## config.mk

```make
export PLATFORM = ihp-sg13g2
export DESIGN_NAME = nes_pad_serializer
export DESIGN_NICKNAME = d
export VERILOG_FILES = /design/src/rtl/nes_pad_serializer.sv
export SDC_FILE = /design/constraint.sdc
export NUM_CORES = 1
export LEC_CHECK = 0
export ABC_AREA = 1
export BUFFER_PORTS_ARGS = -buffer_cell sg13g2_buf_2
export CAP_MARGIN = 10
export CELL_PAD_IN_SITES_DETAIL_PLACEMENT = 1
export CELL_PAD_IN_SITES_GLOBAL_PLACEMENT = 1
export CORE_MARGIN = 22
export CORE_UTILIZATION = 48
export CTS_CLUSTER_SIZE = 5
export DETAILED_ROUTE_END_ITERATION = 10
export PLACE_DENSITY = 0.95
export SYNTH_ARGS = -nofsm -noshare
export SYNTH_HDL_FRONTEND = slang
export SYNTH_SLANG_ARGS = --single-unit
export TNS_END_PERCENT = 5
```

## constraint.sdc

```tcl
create_clock -name clk -period 1.1 [get_ports clk]
set_input_delay 0.165 -clock clk [delete_from_list [all_inputs] [get_ports clk]]
set_output_delay 0.165 -clock clk [all_outputs]
set_load 0.01 [all_outputs]
```

## src/rtl/nes_pad_serializer.sv

```systemverilog
// Console-facing emulation of NUM_PADS controller shift registers.
// Latch and pulse lines are sampled as data in the clk domain; nothing runs on them as a clock.
module nes_pad_serializer #(
  parameter int NUM_BUTTONS = 8,
  parameter int NUM_PADS    = 2,
  parameter int SYNC_STAGES = 2,
  parameter bit ACTIVE_LOW  = 1'b1,
  parameter bit FILL_LEVEL  = 1'b1
) (
  input  logic                            clk,
  input  logic                            reset,
  input  logic                            latch_in,
  input  logic [NUM_PADS-1:0]             pulse_in,
  input  logic [NUM_PADS*NUM_BUTTONS-1:0] buttons,
  output logic [NUM_PADS-1:0]             data_out,
  output logic [NUM_PADS-1:0]             frame_done,
  output logic [NUM_PADS-1:0]             overrun
);

  localparam int CW = $clog2(NUM_BUTTONS + 1);
  localparam logic [CW-1:0] CNT_FULL = CW'(NUM_BUTTONS);
  localparam logic [CW-1:0] CNT_LAST = CW'(NUM_BUTTONS - 1);

  function automatic logic line(input logic b);
    return ACTIVE_LOW ? ~b : b;
  endfunction

  // Shared latch: only its level matters, so no edge-detect flop is kept.
  logic [SYNC_STAGES-1:0] latch_sync;
  logic                   latch_s;

  always_ff @(posedge clk or negedge reset) begin
    if (!reset) latch_sync <= '0;
    else        latch_sync <= {latch_sync[SYNC_STAGES-2:0], latch_in};
  end

  assign latch_s = latch_sync[SYNC_STAGES-1];

  for (genvar p = 0; p < NUM_PADS; p++) begin : g_pad
    logic [SYNC_STAGES-1:0] pulse_sync;
    logic                   pulse_d;
    logic                   pulse_rise;
    logic [NUM_BUTTONS-1:0] slice;
    logic [NUM_BUTTONS-1:0] sr;
    logic [CW-1:0]          cnt;
    logic                   data_q;
    logic                   done_q;
    logic                   ovr_q;

    assign slice = buttons[p*NUM_BUTTONS +: NUM_BUTTONS];

    always_ff @(posedge clk or negedge reset) begin
      if (!reset) begin
        pulse_sync <= '0;
        pulse_d    <= 1'b0;
      end else begin
        pulse_sync <= {pulse_sync[SYNC_STAGES-2:0], pulse_in[p]};
        pulse_d    <= pulse_sync[SYNC_STAGES-1];
      end
    end

    assign pulse_rise = pulse_sync[SYNC_STAGES-1] & ~pulse_d;

    // Latch is transparent while high and overrides any pulse edge in the same cycle.
    always_ff @(posedge clk or negedge reset) begin
      if (!reset) begin
        sr     <= '0;
        cnt    <= CNT_FULL;
        data_q <= FILL_LEVEL;
        done_q <= 1'b0;
        ovr_q  <= 1'b0;
      end else begin
        done_q <= 1'b0;
        if (latch_s) begin
          sr     <= slice;
          cnt    <= '0;
          data_q <= line(slice[0]);
          ovr_q  <= 1'b0;
        end else if (pulse_rise && cnt != CNT_FULL) begin
          sr  <= sr >> 1;
          cnt <= cnt + 1'b1;
          if (cnt != CNT_LAST) begin
            data_q <= line(sr[1]);
          end else begin
            data_q <= FILL_LEVEL;
            done_q <= 1'b1;
          end
        end else if (pulse_rise) begin
          data_q <= FILL_LEVEL;
          ovr_q  <= 1'b1;
        end
      end
    end

    assign data_out[p]   = data_q;
    assign frame_done[p] = done_q;
    assign overrun[p]    = ovr_q;
  end

endmodule

```

Word-level counts from Yosys, hierarchy flattened

Cells that the tools add are included.

Add/subtract/negate cells: 2
Bitwise operators: 8
Mux-type cells: 26
Reduce and logical (&&, ||, !) cells: 10
Eq/ne operators: 6

Operators with widths:

| cell                                                   | count |
|---|---|
| two-way mux 8 bit                                      | 4 |
| two-way mux 1 bit                                      | 18 |
| two-way mux 4 bit                                      | 4 |
| adder 4 x 1 -> 4 bit (second input constant)           | 2 |
| inequality test 4 x 3 -> 1 bit (second input constant) | 2 |
| inequality test 4 bit (second input constant)          | 2 |
| nonzero test 2 bit                                     | 4 |
| NOT 1 bit                                              | 6 |
| nonzero test 3 bit                                     | 2 |
| inequality test 2 bit (second input constant)          | 2 |
| AND reduction 2 bit                                    | 2 |
| AND 1 bit                                              | 2 |
| logical AND 1 bit                                      | 2 |

Flip-flop bits (word level): 38
Word-level logic and storage cells: 67
Output and inout port bits: 6

Logic depth before layout (Yosys ltp)

Gate-level depths: netlist of run 1.

Depth in word-level cells: 5
Mapped depth: 7

Worst setup path before layout of run 1

No wires, ideal clock.

Path kind: reg-to-reg
From: reg g_pad[0].cnt[1]
To: reg g_pad[0].cnt[0]
Buffers on the path: 1
Setup time: 126 ps
Data arrival time: 620 ps
Slack: 354 ps
Clock period less this slack: 746 ps
Cell stages (with the launch flop): 7
Path through: dfrbpq_1 > nor2_2 > nand2_2 > nand2_2 > nand2_2 > buf_8 > o21ai_1

Longest elaborated chain between the ends: 3

Ends and longest elaborated chain:

| item                         | line | RTL |
|---|---|---|
| start: declaration           | 45   | `logic [CW-1:0] cnt;` |
| start signal: assignment     | 81   | `cnt <= cnt + 1'b1;` |
| inequality test 4 bit        | 79   | `end else if (pulse_rise && cnt != CNT_FULL) begin` |
| logical AND 1 bit            | 79   |  |
| nonzero test 2 bit (no line) | --   |  |

No other way between the ends.
A chain may end at the register's enable or synchronous reset.

Worst setup path in the final report of run 1

From: reg g_pad[0].cnt[1]
To: reg g_pad[0].sr[5]

Longest elaborated chain between the ends: 3

Ends and longest elaborated chain:

| item                         | line | RTL |
|---|---|---|
| inequality test 4 bit        | 79   |  |
| logical AND 1 bit            | 79   |  |
| nonzero test 2 bit (no line) | --   |  |
| end signal: assignment       | 75   | `sr <= slice;` |
| end signal: assignment       | 80   | `sr <= sr >> 1;` |
| end: declaration             | 44   | `logic [NUM_BUTTONS-1:0] sr;` |

No other way between the ends.

==> summary.md, run 1 <==
| Metric | Value |
|---|---|
| Placed Cells | `216` |
| RSZ-0062 raised after global routing | `false` |
| CTS Buf Count | `9` |
| Outcome | `completed` |
| Drt total wl | `4.837 mm` |
| Count of port buffers added during placement | `26` |
| Synth-to-layout area growth | `11.53%` |
| Final Max Slew Viols | `0` |
| Crit path launch | `g_pad[0].cnt[1]` |
| Most numerous cell in the Yosys netlist | `nand2_1` |
| FF+latch count, synth | `36` |
| # setup viols final | `0` |
| Layout cell share with drive strength beyond 1 | `21.40%` |
| Unique masters post-synth | `18` |
| Compound-gate portion of the synthesized area | `11.53%` |
| First-pass GRT wire length | `7.797 mm` |
| Max_cap viols | `0` |
| Antenna cells | `0` |
| Synth Warn # | `1` |
| Boundary Pins | `27` |
| Hpwl dp | `3.812 mm` |
| Post-Syn Instances | `189` |
| Slew margin rel. | `90.16%` |
| Fin area | `3369 um^2` |
| Slew @ Worst Pin | `0.2468 ns` |
| Die ar. | `15210 um^2` |
| Clk sinks | `36` |
| Final Instance Count excl. Fillers | `229` |
| Number of global-route vias before repair | `1362` |
| Post-synthesis sequential area ratio | `58.38%` |
| Setup_tns | `0 ns` |
| Most used flip-flop cell after synthesis | `dfrbpq_1` |
| Clock buffer depth | `2` |
| GRT Residual Overflow | `0` |
| Top cells by area in the synthesized netlist | `dfrbpq_1, nand2_1, o21ai_1, inv_1, nand2_2` |
| Worst EP required | `1.19 ns` |
| HP Class | `in -> reg` |
| Synth cell count leaders | `nand2_1, dfrbpq_1, o21ai_1` |
| Setup Skew | `0.004780 ns` |
| Clock transition at path regs | `0.04 ns` |
| Mapped Area | `3021 um^2` |
| Fin nets | `248` |
| Global-route usage over all layers | `4.593%` |
| Largest family of logic cells by synthesized area | `simple AND/OR/NAND/NOR gates` |
| Pins over their fanout limit | `0` |
| WS Path Type | `reg -> reg` |
| PwrDens | `791.3 nW/um^2` |
| Crit path DAT | `1.01 ns` |
| Fin crit period | `0.9209 ns` |
| Area leader, netlist | `dfrbpq_1` |
| Post-CTS sizing | `0` |
| Largest net degree at the start of global routing | `9` |
| Worst r2r src | `g_pad[0].cnt[1]` |
| Crit share post-route | `83.72%` |
| DRC Markers | `0` |
| Leak | `0.1547 uW` |
| Worst skew pair latency | `0.22 ns` |
| Share of the synthesized area in the top cell type | `58.38%` |
| Clock tree from TritonCTS | `done` |
| Post-CTS setup buffers | `0` |
| Via density | `5.524` |
| Final ANT Viol Nets | `0` |
| Row cnt | `20` |
| Root Buffer | `buf_4` |
| Initial antenna violation count | `0` |
| Setup crit end kind | `flop` |
| Height of the die | `123.3 um` |
| H-tree levels | `3` |
| Simple-gate share of the synthesized area | `20.30%` |
| DR iter-0 viols | `31` |
| Final Hold Vio Count | `0` |
| Net count after synthesis | `210` |
| XOR/XNOR Fraction of Synth Area | `0%` |
| Fmax | `1086 MHz` |
| Synth Area per Inst | `15.98 um^2` |
| Core box area | `5988 um^2` |
| Initial Util | `50.45%` |
| Area after DPL | `3217 um^2` |
| Setup crit start kind | `flop` |
| Wire length per cell | `21.12 um` |
| Number of detailed-route iterations in the first pass | `4` |
| CTS Hold Bufs | `0` |
| Post-synthesis mux area share | `0%` |
| CP max FO | `8` |
| Die width | `123.3 um` |
| TAP cells | `0` |
| Final Power | `2666 uW` |
| Final GP Congestion | `0.5112` |
| Hold path start | `latch_in` |
| Peak supply drop | `0.01373 V` |
| Vias after detailed routing | `1265` |
## registers in the layout (all words and copies together) (netlist names)
| register | flops |
|---|---|
| g_pad.sr | 14 |
| g_pad.done_q | 2 |
| g_pad.data_q | 2 |
| latch_sync | 2 |
| g_pad.ovr_q | 2 |
| g_pad.pulse_sync | 4 |
| g_pad.pulse_d | 2 |
| g_pad.cnt | 8 |
## cell families after synthesis
group,after synthesis
flip-flops,36
AND/OR/NAND/NOR,74
AO/OA/AOI/OAI,38
buffers and inverters,41
## worst paths after layout
check | endpoint | slack, ns | cells after the start
max in group asynchronous | g_pad[1].sr[6] | 0.60 | 2
min in group asynchronous | latch_sync[1] | 0.18 | 1
max | g_pad[0].sr[5] | 0.18 | 6
min | latch_sync[0] | 0.03 | 1
max reg2reg | g_pad[0].sr[5] | 0.18 | 6
min reg2reg | g_pad[0].pulse_sync[1] | 0.20 | 0
## report_power, final
part,switching (uW),internal (uW)
combinational,118,71.8
sequential,22.0,1850
clock,293,310
## critical path: stages (launching register included)
cell and delay [ns]:
dfrbpq_1 0.22, nor2_2 0.10, nand2_2 0.07, nand2_2 0.05, nand2_2 0.11, buf_2 0.14, o21ai_1 0.10
## cell type report
cell class / count / area (um^2)
multi-input cells: 112 / 961.6
fillers: 415 / 2618
inverters: 29 / 157.9
clock inverters: 4 / 21.77
repair buffers: 39 / 333.9
clock buffers: 9 / 130.6
flip-flops and latches: 36 / 1764
## layer usage
| layer | GRT usage [%] | vias to the layer above | wire [um] |
|---|---|---|---|
| Metal3 | 7.604 | 8 | 2283 |
| Metal5 | 0 | - | 0 |
| Metal4 | 0 | 0 | 64 |
| Metal2 | 11.20 | 556 | 2489 |
| Metal1 | - | 701 | - |
## cell usage in the layout (no fill, tap or decap), types with 6 or more instances in the layout
cell type	synthesis	final
a21oi_1	6	6
o21ai_1	30	30
buf_1	6	11
buf_4	2	9
nor2_1	8	8
dfrbpq_1	36	36
nand2_2	6	6
nor2_2	6	6
nand2_1	40	40
inv_1	29	33
buf_2	2	28
## per-stage QoR
stage	hold WS (ns)	util, %	setup WS [ns]
after floorplan	0.1836	-	0.3535
after detailed placement	0.1848	53.73	0.2046
after CTS	0.02361	56.27	0.1790
after global routing	0.007057	56.27	0.06969
final	0.03268	56.27	0.1791
after global placement	0.1838	53.73	0.2185
No activity file was read; power rests on OpenSTA's default activity.
==> run 2: changes to the inputs <==
Settings changed: ABC_AREA 1 to 0, CORE_UTILIZATION 48 to 45, PLACE_DENSITY 0.95 to 0.92.
Clock period 1.1 ns to 0.9 ns, I/O delays scaled along.
==> run 2 against run 1 <==
Compared with the run above: combinational power up 35%; critical path depth shrank 3; first-iteration DRC count rose to 2.8 times the previous value; largest power group unchanged.
==> summary.md, run 2 <==
| Metric | Value |
|---|---|
| Critical-path cell list | `or4_1, nand4_1, nand3_1 (was nor2_2, nand2_2, nand2_2, nand2_2, buf_2, o21ai_1)` |
| Comb pwr share | `7.9% (was 7.1%)` |
| Top cells by area in the synthesized netlist | `dfrbpq_1, nand3_1, a22oi_1, nor2b_1, nand2_1 (was dfrbpq_1, nand2_1, o21ai_1, inv_1, nand2_2)` |
| FF+latch count, synth | `36 (unchanged)` |
| Area after DPL | `3355 um^2 (was 3217 um^2)` |
| Layout cell share with drive strength beyond 1 | `25.11% (was 21.40%)` |
| DRC Markers | `0 (unchanged)` |
| WS Path Type | `reg -> reg (unchanged)` |
| H-tree levels | `3 (unchanged)` |
| Slowest CP cell | `or4_1 (was dfrbpq_1)` |
| Sequential share of power | `69.5% (was 70.2%)` |
| Peak supply drop | `0.006825 V (was 0.01373 V)` |
| Setup Skew | `0.005218 ns (was 0.004780 ns)` |
| Post-Syn Instances | `172 (was 189)` |
| Multi-input logic area | `1116 um^2 (was 961.6 um^2)` |
| Place WS | `-0.008080 ns (was 0.2046 ns)` |
| Most numerous cell in the Yosys netlist | `dfrbpq_1 (was nand2_1)` |
| Fin area | `3587 um^2 (was 3369 um^2)` |
| Row cnt | `21 (was 20)` |
| Slew @ Worst Pin | `0.1848 ns (was 0.2468 ns)` |
| Root Buffer | `buf_4 (unchanged)` |
| Die width | `126.1 um (was 123.3 um)` |
| Pins over their fanout limit | `0 (unchanged)` |
| Mapped Area | `3034 um^2 (was 3021 um^2)` |
| Count of port buffers added during placement | `26 (unchanged)` |
| Number of detailed-route iterations in the first pass | `4 (unchanged)` |
| Synth cell count leaders | `dfrbpq_1, nand3_1, nand2_1 (was nand2_1, dfrbpq_1, o21ai_1)` |
| Setup crit start kind | `flop (unchanged)` |
| Via density | `6.425 (was 5.524)` |
| Metal3 GRT Util | `7.157% (was 7.604%)` |
| Synth Warn # | `1 (unchanged)` |
| Post-CTS setup buffers | `0 (unchanged)` |
| Switching portion of total power | `15.81% (was 16.25%)` |
| Final setup margin | `0.03752 ns (was 0.1791 ns)` |
| Area leader, netlist | `dfrbpq_1 (unchanged)` |
| Leading cell type in the layout, fill and taps excluded | `dfrbpq_1 (was nand2_1)` |
| NetSw | `517.3 uW (was 433.4 uW)` |
| Initial Util | `46.83% (was 50.45%)` |
| Wire length per cell | `26.73 um (was 21.12 um)` |
| P_int | `2754 uW (was 2233 uW)` |
| Slew margin rel. | `92.63% (was 90.16%)` |
| XOR/XNOR Fraction of Synth Area | `0.9571% (was 0%)` |
| GRT Residual Overflow | `0 (unchanged)` |
| Synth-to-layout area growth | `18.24% (was 11.53%)` |
| Clk sinks | `36 (unchanged)` |
| Net count after synthesis | `193 (was 210)` |
| Clock buffer depth | `2 (unchanged)` |
| HP Class | `in -> reg (unchanged)` |
| Share of the synthesized area in the top cell type | `58.14% (was 58.38%)` |
| Most used flip-flop cell after synthesis | `dfrbpq_1 (unchanged)` |
| First-pass GRT wire length | `9.432 mm (was 7.797 mm)` |
| Largest Register | `g_pad.sr (unchanged)` |
| Busiest grt layer | `Metal2 (unchanged)` |
| Die ar. | `15900 um^2 (was 15210 um^2)` |
| FF+latch area | `1767 um^2 (was 1764 um^2)` |
| Post-synthesis sequential area ratio | `58.14% (was 58.38%)` |
| Core box area | `6477 um^2 (was 5988 um^2)` |
| Grt Metal4 use | `0.4174% (was 0%)` |
| Outcome | `completed (unchanged)` |
| CP max FO | `8 (unchanged)` |
| Largest register FFs | `14 (unchanged)` |
| Crit path launch | `g_pad[0].cnt[2] (was g_pad[0].cnt[1])` |
| Synth Area per Inst | `17.64 um^2 (was 15.98 um^2)` |
| Metal2 GRT Util | `15.27% (was 11.20%)` |
| Final ANT Viol Nets | `0 (unchanged)` |
| Worst r2r src | `g_pad[0].cnt[2] (was g_pad[0].cnt[1])` |
| DR iter-0 viols | `88 (was 31)` |
| Clock tree from TritonCTS | `done (unchanged)` |
| PwrDens | `912.1 nW/um^2 (was 791.3 nW/um^2)` |
| Fmax | `1159 MHz (was 1086 MHz)` |
| Final GP Congestion | `0.4878 (was 0.5112)` |
| # setup viols final | `0 (unchanged)` |
| Hold path start | `buttons[7] (was latch_in)` |
| Setup crit end kind | `flop (unchanged)` |
| Fillers | `433 (was 415)` |
| Crit path DAT | `0.96 ns (was 1.01 ns)` |
| Final Hold Vio Count | `0 (unchanged)` |
| Crit share post-route | `95.83% (was 83.72%)` |
| Worst skew pair latency | `0.22 ns (about the same)` |
| Leak | `0.1767 uW (was 0.1547 uW)` |
| Antenna cells | `0 (unchanged)` |
| TAP cells | `0 (unchanged)` |
| Clock power share | `22.7% (was 22.6%)` |
| Crit path largest cell delay | `0.34 ns (was 0.22 ns)` |
| RSZ-0062 raised after global routing | `true (was false)` |
| Registers with the most flip-flops | `g_pad.sr x14, g_pad.cnt x8, g_pad.pulse_sync x4 (unchanged)` |
| Unique masters post-synth | `21 (was 18)` |
| CTS Buf Count | `9 (unchanged)` |
| Global-route usage over all layers | `5.429% (was 4.593%)` |
| Largest family of logic cells by synthesized area | `simple AND/OR/NAND/NOR gates (unchanged)` |
| Commonest non-fill, non-tap cells in the layout | `dfrbpq_1, buf_2, nand3_1 (was nand2_1, dfrbpq_1, inv_1)` |
| Clock transition at path regs | `0.04 ns (about the same)` |
| Simple-gate share of the synthesized area | `26.14% (was 20.30%)` |
| Final Max Slew Viols | `0 (unchanged)` |
| Fin crit period | `0.8625 ns (was 0.9209 ns)` |
| Height of the die | `126.1 um (was 123.3 um)` |
| Fin nets | `238 (was 248)` |
| Drt total wl | `5.854 mm (was 4.837 mm)` |
| Number of global-route vias before repair | `1488 (was 1362)` |
| Max_cap viols | `0 (unchanged)` |
| Boundary Pins | `27 (unchanged)` |
| Hpwl dp | `4.488 mm (was 3.812 mm)` |
| Post-synthesis mux area share | `0% (unchanged)` |
| Initial antenna violation count | `0 (unchanged)` |
| Compound-gate portion of the synthesized area | `9.195% (was 11.53%)` |
| Vias after detailed routing | `1407 (was 1265)` |
| Worst EP required | `0.99 ns (was 1.19 ns)` |
| Largest net degree at the start of global routing | `9 (unchanged)` |
## run 2: cell types whose count changed in the layout (fill, tap and decap cells not counted), sizes merged, moves of 8 or more
cell   change
nand2     -28
inv       -24
o21ai     -24
nand3     +18
nor2b     +14
a22oi     +12
buf        +9
nor2       -8
## run 2: cell families after synthesis
logic type	Yosys count
flops	36
compound gates	28
simple gates	84
buf+inv	22
xor+xnor	2
## run 2: cell type report
type	instances	area share, %
Inverter	5	0.7587
Clock buffer	9	3.642
Timing Repair Buffer	51	14.62
Multi-Input combinational cell	114	31.11
Sequential cell	36	49.27
Clock inverter	4	0.6070
## run 2: repair_timing
item                                    CTS  global route
pin swaps                                 0             1
hold buffers                              3             0
endpoints found under the hold margin     3             0
gates resized for setup                   1            10
endpoints found under the setup margin    1            16
## run 2: final timing paths
| kind | to | slack [ns] | cells after the start |
|---|---|---|---|
| setup / recovery | g_pad[0].sr[6] | 0.04 | 3 |
| hold / removal | g_pad[0].sr[7] | 0.09 | 3 |
| max in group asynchronous | latch_sync[1] | 0.50 | 3 |
| min in group asynchronous | g_pad[0].pulse_sync[1] | 0.14 | 1 |
| hold reg to reg | g_pad[0].pulse_sync[1] | 0.20 | 0 |
| setup reg to reg | g_pad[0].sr[6] | 0.04 | 3 |
## run 2: metrics by stage
stage / power (uW) / util [%] / hold WS, ns / setup TNS [ns] / std cells
detailed placement: 2534 / 51.79 / 0.1860 / -0.008080 / 203
CTS: 3286 / 54.93 / 0.07650 / 0 / 219
global route: 3380 / 55.38 / 0.07136 / -0.004336 / 219
global placement: 2516 / 51.79 / 0.1852 / 0 / 203
floorplan: 2418 / - / 0.1672 / 0 / 172
finish: 3272 / 55.38 / 0.08515 / 0 / 219
## run 2: critical path: cells and delay by family, from the launching register on
family	cells	cell delay [ns]
flops	1	0.23
simple gates	3	0.52
## run 2: metal layers
metal,part of all wire (%),wire length [um]
Metal4,3.6,212
Metal3,40,2360
Metal2,56,3282
Metal5,0,0
## run 2: power groups by stage
| stage | clock network [uW] | registers [uW] | logic, uW |
|---|---|---|---|
| after floorplan | 0 | 2280 | 138 |
| after global placement | 0 | 2290 | 229 |
| after detailed placement | 0 | 2290 | 242 |
| after CTS | 765 | 2270 | 251 |
| after global routing | 823 | 2280 | 279 |
| final | 742 | 2270 | 257 |
==> run 3: changes to the inputs <==
Settings changed: CELL_PAD_IN_SITES_DETAIL_PLACEMENT 1 to unset, CELL_PAD_IN_SITES_GLOBAL_PLACEMENT 1 to unset, CORE_UTILIZATION 45 to 56.
==> run 3 against run 2 <==
Compared with the run above: core utilization increased by 12 points; worst hold slack got worse by 0.0095 ns; clock skew down 0.0026 ns; critical path depth rose by 1; first-iteration DRC count is 9.1% lower; combinational power fell by 7%; register-to-register slack hardly changed; wire length is 11% lower; via count is 2.8% lower; clock power down 0.7%; global-route usage is essentially flat; worst setup slack got worse by 0.012 ns.
==> summary.md, run 3 (synthesis gave the netlist of run 2 again) <==
| Metric | Value |
|---|---|
| P_int | `2743 uW (was 2754 uW)` |
| Crit path DAT | `0.98 ns (was 0.96 ns)` |
| CTS Buf Count | `9 (unchanged)` |
| Min-Delay Endpoint | `g_pad[1].sr[7] (was g_pad[0].sr[7])` |
| Flop2flop setup slack | `0.03 ns (was 0.04 ns)` |
| Worst r2r src | `g_pad[0].pulse_sync[1] (was g_pad[0].cnt[2])` |
| Worst r2r path cells | `4 (was 3)` |
| Clk sinks | `36 (unchanged)` |
| DRC Markers | `0 (unchanged)` |
| CP max FO | `6 (was 8)` |
| Setup crit end kind | `flop (unchanged)` |
| Height of the die | `117.6 um (was 126.1 um)` |
| Critical path buffer and inverter count | `1 (was 0)` |
| Comb pwr share | `7.4% (was 7.9%)` |
| Worst Hold Path Cells | `3 (unchanged)` |
| WS Path Type | `reg -> reg (unchanged)` |
| RSZ-0062 raised after global routing | `true (unchanged)` |
| Synth-to-layout area growth | `16.51% (was 18.24%)` |
| Critical-path cell list | `nor2b_2, buf_1, nand4_1, nand2_1 (was or4_1, nand4_1, nand3_1)` |
| Final Power | `3246 uW (was 3272 uW)` |
| Sequential share of power | `69.9% (was 69.5%)` |
| Fmax | `1144 MHz (was 1159 MHz)` |
| Worst skew pair latency | `0.22 ns (about the same)` |
| Clock tree from TritonCTS | `done (unchanged)` |
| Leading cell type in the layout, fill and taps excluded | `dfrbpq_1 (unchanged)` |
| Via density | `6.304 (was 6.425)` |
| Worst EP required | `1.00 ns (was 0.99 ns)` |
| Crit path largest cell delay | `0.22 ns (was 0.34 ns)` |
| Switching portion of total power | `15.49% (was 15.81%)` |
| Commonest non-fill, non-tap cells in the layout | `dfrbpq_1, buf_2, nand3_1 (unchanged)` |
| CP top delay family | `simple AND/OR/NAND/NOR gates (unchanged)` |
| Crit share post-route | `97.15% (was 95.83%)` |
| Fin crit period | `0.8743 ns (was 0.8625 ns)` |
| Number of detailed-route iterations in the first pass | `4 (unchanged)` |
| Setup Skew | `0.002649 ns (was 0.005218 ns)` |
| Final GP Congestion | `0.5123 (was 0.4878)` |
| Die ar. | `13830 um^2 (was 15900 um^2)` |
| Wire length per cell | `23.91 um (was 26.73 um)` |
| Metal2 GRT Util | `14.08% (was 15.27%)` |
| Largest net degree at the start of global routing | `9 (unchanged)` |
| Slew @ Worst Pin | `0.2247 ns (was 0.1848 ns)` |
| Max_cap viols | `0 (unchanged)` |
| Die width | `117.6 um (was 126.1 um)` |
| Clock power share | `22.7% (about the same)` |
| Drt total wl | `5.189 mm (was 5.854 mm)` |
| GRT Residual Overflow | `0 (unchanged)` |
| PwrDens | `918.5 nW/um^2 (was 912.1 nW/um^2)` |
| Final Max Slew Viols | `0 (unchanged)` |
| Fin util | `67.01% (was 55.38%)` |
| Slowest CP cell | `dfrbpq_1 (was or4_1)` |
| Core box area | `5274 um^2 (was 6477 um^2)` |
| Antenna cells | `0 (unchanged)` |
| Largest register FFs | `14 (unchanged)` |
| Initial antenna violation count | `0 (unchanged)` |
| # setup viols final | `0 (unchanged)` |
| Largest Register | `g_pad.sr (unchanged)` |
| Crit Reg-Reg Endpoint | `g_pad[0].data_q (was g_pad[0].sr[6])` |
| Post-CTS setup buffers | `0 (unchanged)` |
| Metal3 GRT Util | `8.501% (was 7.157%)` |
| TAP cells | `0 (unchanged)` |
| Pins over their fanout limit | `0 (unchanged)` |
| Peak supply drop | `0.009846 V (was 0.006825 V)` |
| NetSw | `503.0 uW (was 517.3 uW)` |
| Root Buffer | `buf_4 (unchanged)` |
| Layout cell share with drive strength beyond 1 | `23.96% (was 25.11%)` |
| Global-route usage over all layers | `5.469% (was 5.429%)` |
| Boundary Pins | `27 (unchanged)` |
| Final Hold Vio Count | `0 (unchanged)` |
| Leak | `0.1335 uW (was 0.1767 uW)` |
| Crit path launch | `g_pad[0].pulse_sync[1] (was g_pad[0].cnt[2])` |
| Count of port buffers added during placement | `26 (unchanged)` |
| DR iter-0 viols | `80 (was 88)` |
| Registers with the most flip-flops | `g_pad.sr x14, g_pad.cnt x8, g_pad.pulse_sync x4 (unchanged)` |
| Slew margin rel. | `91.04% (was 92.63%)` |
| Setup crit start kind | `flop (unchanged)` |
| First-pass GRT wire length | `8.186 mm (was 9.432 mm)` |
| Hpwl dp | `3.773 mm (was 4.488 mm)` |
| Fin nets | `236 (was 238)` |
| Grt Metal4 use | `0% (was 0.4174%)` |
| HP Class | `in -> reg (unchanged)` |
| Initial Util | `57.52% (was 46.83%)` |
| H-tree levels | `3 (unchanged)` |
| Busiest grt layer | `Metal2 (unchanged)` |
| Area after DPL | `3311 um^2 (was 3355 um^2)` |
| Vias after detailed routing | `1368 (was 1407)` |
| Number of global-route vias before repair | `1354 (was 1488)` |
| Row cnt | `19 (was 21)` |
| Fin area | `3534 um^2 (was 3587 um^2)` |
| Clock transition at path regs | `0.04 ns (about the same)` |
| Hold path start | `buttons[15] (was buttons[7])` |
| Final ANT Viol Nets | `0 (unchanged)` |
| Outcome | `completed (unchanged)` |
| Clock buffer depth | `2 (unchanged)` |
## run 3: cell count changes in the layout (fill, tap and decap cells not counted), sizes merged
cell / delta
buf: -2
## run 3: how the worst max path moves through the flow
stage                            endpoint  slack (ns)  depth (start not counted)
final                     g_pad[0].data_q        0.03                          4
after global placement     g_pad[0].sr[5]        0.07                          4
after floorplan            g_pad[0].sr[7]        0.15                          3
after detailed placement   g_pad[1].sr[4]        0.04                          4
after global routing      g_pad[0].cnt[2]       -0.01                          3
after CTS                  g_pad[1].sr[4]        0.01                          4
## run 3: cell type report
| type | count | area [um^2] |
|---|---|---|
| Multi-Input combinational cell | 114 | 1118 |
| Clock buffer | 9 | 130.6 |
| Inverter | 5 | 27.22 |
| Clock inverter | 4 | 21.77 |
| Sequential cell | 36 | 1765 |
| Fill cell | 239 | 1740 |
| Timing Repair Buffer | 49 | 471.7 |
## run 3: worst reg2reg max path: cells and delay by family (launching register included)
family | cells | stage delay, ns
simple gates | 3 | 0.37
flops | 1 | 0.22
buf+inv | 1 | 0.17
## run 3: routing by layer
metal | vias up | wire (um)
Metal1 | 718 | -
Metal4 | 0 | 58
Metal2 | 628 | 2888
Metal3 | 22 | 2243
Metal5 | - | 0
## run 3: power groups by stage
| stage | combinational, uW | sequential [uW] | clock (uW) |
|---|---|---|---|
| after CTS | 234 | 2270 | 743 |
| after detailed placement | 225 | 2290 | 0 |
| after floorplan | 138 | 2280 | 0 |
| after global routing | 265 | 2270 | 803 |
| final | 240 | 2270 | 737 |
| after global placement | 220 | 2290 | 0 |
## run 3: repair_timing
item / CTS / global route
endpoints found under the hold margin: 3 / 0
setup endpoints to repair: 0 / 15
gates resized for setup: 0 / 7
hold buffers: 3 / 0
## run 3: through the flow
| step | setup slack [ns] | setup TNS, ns | hold slack [ns] | instances |
|---|---|---|---|---|
| 2_1_floorplan | 0.1450 | 0 | 0.1672 | 172 |
| 3_3_place_gp | 0.07295 | 0 | 0.1847 | 201 |
| 3_5_place_dp | 0.03726 | 0 | 0.1842 | 201 |
| 4_1_cts | 0.01390 | 0 | 0.06802 | 217 |
| 5_1_grt | -0.01061 | -0.01061 | 0.06654 | 217 |
| 6_report | 0.02569 | 0 | 0.07568 | 217 |
